`src/rtl/rand_gather.sv`:
```
// rtl/rand_gather.sv - packs NUM_SLOTS serial random samples into one wide word
// Optional feature macro: RAND_GATHER_DROP_CNT_EN (adds 16-bit saturating drop_cnt port)
module rand_gather #(
  parameter int NUM_SLOTS    = 5,
  parameter int DATA_IN_SIZE = 7,
  localparam int PTR_W       = (NUM_SLOTS > 1) ? $clog2(NUM_SLOTS) : 1,
  localparam int WORD_W      = NUM_SLOTS * DATA_IN_SIZE
) (
  input  logic                    clk,
  input  logic                    rst,
  input  logic [DATA_IN_SIZE-1:0] in,
  input  logic                    in_valid,
  output logic                    in_ready,
  input  logic                    flush,
  output logic [WORD_W-1:0]       out,
  output logic                    out_valid,
  input  logic                    out_ready,
  output logic [PTR_W-1:0]        slot_idx
`ifdef RAND_GATHER_DROP_CNT_EN
  ,
  output logic [15:0]             drop_cnt
`endif
);

  typedef enum logic {
    FILL = 1'b0,
    HOLD = 1'b1
  } state_t;

  localparam logic [PTR_W-1:0] LAST_SLOT = PTR_W'(NUM_SLOTS - 1);

  state_t             state, state_nxt;
  logic [PTR_W-1:0]   wr_ptr, wr_ptr_nxt;
  logic [WORD_W-1:0]  fill_buf, fill_nxt;
  logic [WORD_W-1:0]  out_nxt;
  logic               out_valid_nxt;
  logic               accept;
  logic               out_fire;
  logic               last_slot;

  // Sample acceptance: only while collecting, never during flush or reset
  always_comb begin
    in_ready = !rst && (state == FILL) && !flush;
  end

  assign accept    = in_valid && in_ready;
  assign out_fire  = out_valid && out_ready;
  assign last_slot = (wr_ptr == LAST_SLOT);
  assign slot_idx  = wr_ptr;

  // Next-state logic: fill buffer writes, word hand-off and HOLD handling
  always_comb begin
    state_nxt     = state;
    wr_ptr_nxt    = wr_ptr;
    fill_nxt      = fill_buf;
    out_nxt       = out;
    out_valid_nxt = out_valid;

    // A consumed word empties the output register unless a new word replaces it below
    if (out_fire) begin
      out_valid_nxt = 1'b0;
    end

    if (flush) begin
      // Partial word and any held complete word are dropped; output side is untouched
      wr_ptr_nxt = '0;
      state_nxt  = FILL;
    end else if (state == HOLD) begin
      if (out_fire) begin
        out_nxt       = fill_buf;
        out_valid_nxt = 1'b1;
        state_nxt     = FILL;
        wr_ptr_nxt    = '0;
      end
    end else if (accept) begin
      for (int k = 0; k < NUM_SLOTS; k++) begin
        if (wr_ptr == PTR_W'(k)) begin
          fill_nxt[k*DATA_IN_SIZE +: DATA_IN_SIZE] = in;
        end
      end
      if (last_slot) begin
        wr_ptr_nxt = '0;
        if (!out_valid || out_fire) begin
          // Word including this beat goes straight to the output register
          out_nxt       = fill_nxt;
          out_valid_nxt = 1'b1;
        end else begin
          // Output still occupied: freeze the completed word until it drains
          state_nxt = HOLD;
        end
      end else begin
        wr_ptr_nxt = wr_ptr + 1'b1;
      end
    end
  end

  // State and datapath registers
  always_ff @(posedge clk) begin
    if (rst) begin
      state     <= FILL;
      wr_ptr    <= '0;
      fill_buf  <= '0;
      out       <= '0;
      out_valid <= 1'b0;
    end else begin
      state     <= state_nxt;
      wr_ptr    <= wr_ptr_nxt;
      fill_buf  <= fill_nxt;
      out       <= out_nxt;
      out_valid <= out_valid_nxt;
    end
  end

`ifdef RAND_GATHER_DROP_CNT_EN
  // Saturating count of offered samples that were refused
  always_ff @(posedge clk) begin
    if (rst) begin
      drop_cnt <= '0;
    end else if (in_valid && !in_ready && (drop_cnt != 16'hFFFF)) begin
      drop_cnt <= drop_cnt + 16'd1;
    end
  end
`endif

endmodule

```
`config.mk`:
```
export PLATFORM = ihp-sg13g2
export DESIGN_NAME = rand_gather
export DESIGN_NICKNAME = d
export VERILOG_FILES = /design/src/rtl/rand_gather.sv
export SDC_FILE = /design/constraint.sdc
export NUM_CORES = 1
export LEC_CHECK = 0
export BUFFER_PORTS_ARGS = -buffer_cell sg13g2_buf_2
export CAP_MARGIN = 20
export CORE_MARGIN = 24
export CORE_UTILIZATION = 45
export DETAILED_ROUTE_END_ITERATION = 10
export PLACE_DENSITY_LB_ADDON = 0.08
export SLEW_MARGIN = 20
export SYNTH_ARGS = -nofsm -noshare
export SYNTH_HDL_FRONTEND = slang
export SYNTH_SLANG_ARGS = --single-unit
```
`constraint.sdc`:
```
create_clock -name clk -period 2.3 [get_ports clk]
set_input_delay 0.115 -clock clk [delete_from_list [all_inputs] [get_ports clk]]
set_output_delay 0.115 -clock clk [all_outputs]
set_load 0.01 [all_outputs]
```
==> Word level (Yosys, flattened, before mapping) <==
Index checks and enable logic that the tools add are counted.
{ "word_totals": {"regBits": 75, "wordCells": 55, "output_inout_bits": 40, "inputBits": 12, "mem_bits_rw": 0, "latch_bits": 0, "mem_bits_ro": 0, "n_memories": 0} }
{ "classes": {"magnitude_cmp": 0, "shift": 0, "n_reduce_logical": 16, "div": 0, "n_mux": 26, "mul": 0, "bitwise": 2, "eq_ne": 5, "n_addsub": 1} }
{ "ops": {"columns": ["operator", "n"], "rows": [
  ["35-bit 2-to-1 mux", 5],
  ["7-bit 2-to-1 mux", 5],
  ["1-bit 2-to-1 mux", 12],
  ["3-bit 2-to-1 mux", 4],
  ["3-bit by 2-bit == test with 1-bit output, second input constant", 2],
  ["2-bit nonzero test", 3],
  ["5-bit AND reduction", 1],
  ["1-bit logical AND", 4],
  ["3-bit by 1-bit adder with 3-bit output, second input constant", 1],
  ["3-bit by 1-bit == test with 1-bit output, second input constant", 1],
  ["3-bit == test, second input constant", 1],
  ["1-bit zero test", 3],
  ["3-bit zero test", 1],
  ["3-bit AND reduction", 1],
  ["2-bit by 1-bit != test with 1-bit output, second input constant", 1],
  ["1-bit NOT", 2],
  ["2-bit AND reduction", 1],
  ["2-bit OR reduction", 1],
  ["1-bit logical OR", 1]
]} }

==> Logic depth before layout (Yosys ltp) <==
Gate-level depths: netlist of run 1.
{ "depth": {"depth_word": 7, "mapped_depth": 8, "depth_no_buf": 4} }

==> Worst setup path before layout of run 1 <==
No wires, ideal clock.
{ "synth_path": {"kind": "register -> register", "startpoint": "register state", "endpoint": "register out[0]", "setup_time_ps": 118, "path_buffers": 4, "slack_ps": 1162, "arrival_ps": 1020, "t_required_ps": 2182, "stages_incl_launch_ff": 9, "period_less_slack_ps": 1138, "cell_sequence": "dfrbpq_1 buf_4 nor2b_2 and4_1 buf_8 o21ai_1 buf_8 buf_16 mux2_1"} }
{ "synth_via": {"elab_chain_cells": 6, "elab_cells_between_ends": 10, "classes_between": "eq/ne: 1; mux: 1; bitwise: 1; reduce/logical: 7"} }
{ "synth_lines": {"columns": ["item", "line", "rtl"], "rows": [
  ["start, declared", "32", "state_t state, state_nxt;"],
  ["start signal, assigned", "106", "state <= state_nxt;"],
  ["1-bit NOT (no source line)", null, null],
  ["1-bit logical AND (2 in a row)", "43", "in_ready = !rst && (state == FILL) && !flush;"],
  ["1-bit logical AND", "46", "assign accept = in_valid && in_ready;"],
  ["2-bit nonzero test (no source line)", null, null],
  ["5-bit AND reduction (no source line)", null, null],
  ["end signal, assigned", "109", "out <= out_nxt;"],
  ["end, declared", "15", "output logic [WORD_W-1:0] out,"]
]} }
Parallel ways exist; a longest one is shown, timed or not.
A chain may end at the register's enable or synchronous reset.

==> Final worst setup path of run 1 <==
{ "layout_path": {"startpoint": "register wr_ptr[1], in the netlist slot_idx[1]", "endpoint": "register out[18]"} }
{ "layout_via": {"elab_chain_cells": 6, "elab_cells_between_ends": 9, "classes_between": "eq/ne: 2; mux: 5; reduce/logical: 2"} }
{ "layout_lines": {"columns": ["item", "line", "rtl"], "rows": [
  ["start, declared", "33", "logic [PTR_W-1:0] wr_ptr, wr_ptr_nxt;"],
  ["start signal, assigned", "107", "wr_ptr <= wr_ptr_nxt;"],
  ["3-bit by 2-bit == test with 1-bit output", "77", "if (wr_ptr == PTR_W'(k)) begin"],
  ["7-bit 2-to-1 mux", "77", null],
  ["35-bit 2-to-1 mux", "83", "if (!out_valid || out_fire) begin"],
  ["35-bit 2-to-1 mux", "81", "if (last_slot) begin"],
  ["35-bit 2-to-1 mux", "75", "end else if (accept) begin"],
  ["35-bit 2-to-1 mux", "68", "end else if (state == HOLD) begin"]
]} }
Parallel ways exist; a longest one is shown, timed or not. The select of a mux whose other input is x is not followed.

==> metrics.txt, run 1 <==
CP top delay family=simple AND/OR/NAND/NOR gates; CTS HTree Levels=4; Resize count post-CTS=0; Starting Density=46.7%; Critical Path Max Stage Delay=320 ps; CP max stage cell=and4_1; switch share=15.1%; Residual DRC=0; failing checks=fanout limit; pins over their fanout limit=1; core area=0.0161 sq mm; DRT iter0 DRCs=164; Metal2 wire length=7180 microns; number of max-cap violations=0; RSZ-0062 raised after global routing=no; top sig layer=Metal5; DR WL/cell=23.9 microns; power share of the clock group=32.0%; Worst Path Max Fanout=8; final-stage net count=584; Final Critical Period=1550 ps; Setup crit end kind=flip-flop; Crit Path Category=reg -> reg; Crit path depth=6; Required @ worst endpoint=2510 ps; LEAKAGE=0.492 uW; die height=177 microns; post-layout util=54.7%; Post-DRT Antenna Nets=0; share of cells above drive strength 1=13.0%; Pint=2330 uW; Reg clk slew, reported paths=30 ps; skew final=2.97 ps; #FFs+latches synth=75; Clock Path Buffers=2; Synth cell types=28; initial antenna violation count=0; CTS tree=done; # rows=33; Port Buffers=51; synthesized area=0.00752 sq mm; vias in the first global route=3491; final wirelength=13800 microns; Hold Violations, Final=0; Slew Limit Headroom=84.0%; YS warnings=1; drt pass-1 iters=4; total CTS buffers=17; WL Metal3=6280 microns; crit path DAT=1760 ps; P_sw=413 uW; sequential share of power=64.6%; Die ar.=0.0314 sq mm; Max Slew Vio Count=0; I/O pin cnt=52; crit start category=flip-flop; Metal4 routed WL=282 microns; Seq/Total Area, Yosys=48.9%; clock root buffer=buf_4; first-pass GRT wire length=22200 microns; vias per std cell=5.54; GPL Wtd Cong=0.502; Worst Reg-to-Reg Cells=6; via count=3187; # Taps=0; worst path buffer plus inverter count=2; Post-Synthesis Cells=426; CP cell instances=nor2_1 -> and4_1 -> o21ai_1 -> buf_8 -> buf_2 -> mux2_1; Sink Count=75; fmax=0.645 GHz; VDD IR-drop max=4.92 mV; Synth Area per Inst=17.6 sq um; chip width=177 microns; Hold WC Path Type=in -> reg; grt ovf=0; Tcrit/Tclk final=67.4%; Logic pwr share=3.4%; Detailed Place HPWL=10600 microns; Worst Tran Pin Value=402 ps; power per cell area=311 mW/mm^2; Antenna diodes=0; synth-to-layout area growth=17.2%; Final Setup Violations=0; setup TNS=0 ps; largest net degree at the start of global routing=17; Worst-Skew Late Latency=330 ps; Worst Hold Depth=4; status=finished, violations left; all-layer global routing usage=6.23%
-- per-layer routing --
metal	track usage, %	vias to the layer above
Metal5	0	-
Metal4	0.0144	3
Metal3	10.3	52
Metal2	15.1	1407
Metal1	-	1725
-- synthesized netlist by cell type --
master	number	area [sq um]
buf_2	7	63.5
a22oi_1	1	10.8
buf_8	3	70.8
nand2_1	26	189
o21ai_1	32	290
inv_1	3	16.3
xnor2_1	1	14.5
nand2b_1	11	99.8
tiehi	1	7.26
nor4_2	1	21.8
and4_1	1	14.5
buf_4	1	14.5
nand3b_1	1	12.7
nor2_2	2	21.8
nor2_1	3	21.8
buf_1	34	247
a221oi_1	1	14.5
a21oi_1	46	417
nor2b_1	66	599
and3_1	1	12.7
or2_1	3	27.2
and2_1	3	27.2
nand3_1	29	263
nor2b_2	1	12.7
mux2_1	63	1140
dfrbpq_1	75	3670
nand4_1	7	76.2
buf_16	3	136
-- path summary, 6_finish.rpt --
path	startpoint	end	slack, ps
setup / recovery	slot_idx[1]	out[18]	750
hold / removal	flush	out_valid	20
setup reg to reg	slot_idx[1]	out[18]	750
hold reg to reg	fill_buf[34]	fill_buf[34]	300
-- worst reg2reg max path: cells and delay by family, from the launching register on --
| family | cells | stage delay [ps] |
|---|---|---|
| AOI/OAI and AO/OA | 1 | 230 |
| DFF | 1 | 230 |
| buffers and inverters | 2 | 280 |
| and+or+nand+nor | 2 | 550 |
| muxes | 1 | 150 |
-- kinds of logic after synthesis --
kind of cell / count (synthesis) / synth area share (%)
AO/OA/AOI/OAI: 80 / 9.75
XOR/XNOR: 1 / 0.193
buffers and inverters: 51 / 7.29
flip-flops: 75 / 48.9
multiplexers: 63 / 15.2
other: 1 / 0.0965
AND/OR/NAND/NOR: 155 / 18.6
-- layout make-up --
class	instances	area, sq um
flip-flops and latches	75	3670
fillers	928	7290
tie cells	75	544
clock inverters	5	27.2
repair buffers	101	869
inverters	3	16.3
clock buffers	17	392
multi-input cells	299	3290
-- placed cells by master, fill, tap and decap left out, drive strengths merged --
master,n
nand3,29
dfrbpq,75
mux2,63
a221oi,1
nand2b,11
or2,3
xnor2,1
and2,3
buf,116
nand2,26
a21oi,46
dlygate4sd3,2
nor2b,67
and4,1
nor4,1
tiehi,75
inv,8
nand4,7
nand3b,1
and3,1
o21ai,32
nor2,5
a22oi,1
-- through the flow --
stage	hold slack, ps	total power, uW	std cells	area, sq um	setup slack (ps)
finish	24.6	2740	575	8810	750
global route	5.48	2830	575	8810	610
CTS	0.953	2770	575	8810	725
detailed placement	287	1880	551	8360	742
global placement	286	1880	551	8360	798
floorplan	203	1850	500	8060	1160
-- timing repair --
action                    4_1_cts  5_1_grt
hold buffers                    2        0
setup buffers                   0        0
hold endpoints to repair        2        0
-- power by group through the flow --
stage,Sequential (uW),Clock [uW],Combinational [uW]
5_1_grt,1770,959,106
4_1_cts,1770,906,92.2
6_report,1770,877,93.4
3_3_place_gp,1790,0,89.3
2_1_floorplan,1790,0,61.7
3_5_place_dp,1790,0,90.0
-- flip-flops by register name, summed over array words and instances, names as in the netlist --
| name | count |
|---|---|
| state | 1 |
| out_valid | 1 |
| fill_buf | 35 |
| out | 35 |
| slot_idx | 3 |
Power figures use the tool's default switching activity.
==> inputs of run 2 (changes only) <==
==> constraint.sdc (replaced) <==
create_clock -name clk -period 1.3 [get_ports clk]
set_input_delay 0.065 -clock clk [delete_from_list [all_inputs] [get_ports clk]]
set_output_delay 0.065 -clock clk [all_outputs]
set_load 0.01 [all_outputs]
==> run 2 against run 1 <==
  * The flow still finishes with violations (fanout limit)
  * Final cell count is 4.5% higher
  * Hold slack better by 24 ps
  * Die area stayed put
  * Sequential power is 77% higher
  * First-iteration DRC count is 3.7% higher
  * Critical path type is now in -> reg
  * Critical endpoint is now fill_buf[26]
  * Largest power group unchanged
==> metrics.txt, run 2 (synthesis results as in run 1) <==
Required @ worst endpoint=1500 ps; worst hold start=in[5]; post-layout util=56.7%; reg2reg end=state; final-stage net count=610; die height=177 microns; grt ovf=0; initial antenna violation count=0; core area=0.0161 sq mm; Die ar.=0.0314 sq mm; I/O pin cnt=52; synth-to-layout area growth=21.5%; # Taps=0; clock root buffer=buf_4; Hold WC Path Type=in -> reg; VDD IR-drop max=4.85 mV; first-pass GRT wire length=22800 microns; most frequent cells in the layout=75 x tiehi, 74 x dfrbpq_1, 66 x nor2b_1; total CTS buffers=17; status=finished, violations left; Crit Path Category=in -> reg; most common cell after layout, fill and taps aside=tiehi; power share of the clock group=31.8%; switch share=15.0%; GPL Wtd Cong=0.494; Hold Path End=fill_buf[12]; Starting Density=46.7%; Total Power=4860 uW; setup TNS=0 ps; Setup crit end kind=flip-flop; sequential share of power=64.4%; via count=3300; Slew Limit Headroom=91.3%; crit start category=input port; Final Setup Violations=0; CTS HTree Levels=4; number of max-cap violations=0; pins over their fanout limit=1; DRT iter0 DRCs=170; Sink Count=75; chip width=177 microns; finished layout cell area=0.00913 sq mm; Post-DRT Antenna Nets=0; WHS=48.7 ps; Final Critical Period=1210 ps; all-layer global routing usage=6.44%; P_sw=730 uW; drt pass-1 iters=4; Worst-Skew Late Latency=330 ps; Worst Hold Depth=3; skew final=5.20 ps; Worst Path Max Fanout=7; Hold Violations, Final=0; fmax=0.830 GHz; Logic pwr share=3.8%; vias per std cell=5.49; # rows=33; vias in the first global route=3568; final wirelength=14300 microns; Port Buffers=51; CTS tree=done; share of cells above drive strength 1=15.3%; power per cell area=533 mW/mm^2; Worst Tran Pin Value=217 ps; Placement Cell Area=0.00852 sq mm; crit path DAT=1410 ps; LEAKAGE=0.474 uW; DR WL/cell=23.8 microns; Clock Path Buffers=2; Antenna diodes=0; Detailed Place HPWL=10900 microns; failing checks=fanout limit; Pint=4130 uW; Worst Reg-to-Reg Cells=5; Tcrit/Tclk final=92.7%; RR Startpoint=slot_idx[0]; r2r setup slk=110 ps; Reg clk slew, reported paths=30 ps; largest net degree at the start of global routing=17; Max Slew Vio Count=0; Residual DRC=0
==> run 2: cell count changes in the layout (fill, tap and decap cells not counted) <==
cell / change
dfrbpq_1: -1
dlygate4sd3_1: +7
buf_4: +4
dfrbpq_2: +1
buf_8: +1
buf_2: +11
buf_1: +3
==> run 2: power by group through the flow <==
stage	clock network [uW]	logic, uW	registers (uW)
final	1550	183	3130
after global routing	1690	207	3130
after CTS	1600	180	3130
after detailed placement	0	165	3170
after global placement	0	163	3170
after floorplan	0	109	3170
==> run 2: cell type report <==
type                    count  area, sq um
multi-input cells         299         3290
tie cells                  75          544
clock buffers              17          392
fillers                   923         6970
repair buffers            127         1190
inverters                   3         16.3
flip-flops and latches     75         3680
clock inverters             5         27.2
==> run 2: metrics by stage <==
stage                     cells  setup slack (ps)
final                       601              94.6
after global placement      565              33.2
after floorplan             500               162
after CTS                   596              19.8
after detailed placement    565              32.5
after global routing        601             -4.23
==> run 2: routing by layer <==
metal / wire [microns] / global-route usage (%)
Metal2: 7630 / 16.0
Metal3: 6290 / 10.3
Metal4: 348 / 0.0432
Metal5: 42 / 0
==> run 2: repair_timing <==
| item | in CTS | in global routing |
|---|---|---|
| hold buffers | 9 | 0 |
| setup buffers | 0 | 5 |
| setup endpoints to repair | 0 | 28 |
| endpoints found under the hold margin | 9 | 0 |
| gates resized for setup | 0 | 6 |
==> run 2: worst max path at each step <==
stage	start	to
finish	rst	fill_buf[26]
global route	slot_idx[0]	state
CTS	state	out[1]
detailed placement	state	out[2]
global placement	state	out[1]
floorplan	state	out[18]
==> run 2: critical path: stages <==
cell and delay [ps]:
dlygate4sd3_1 360, buf_2 110, nor2_2 130, buf_1 150, nand4_1 120, buf_1 200
mux2_1 170, nor2b_1 100
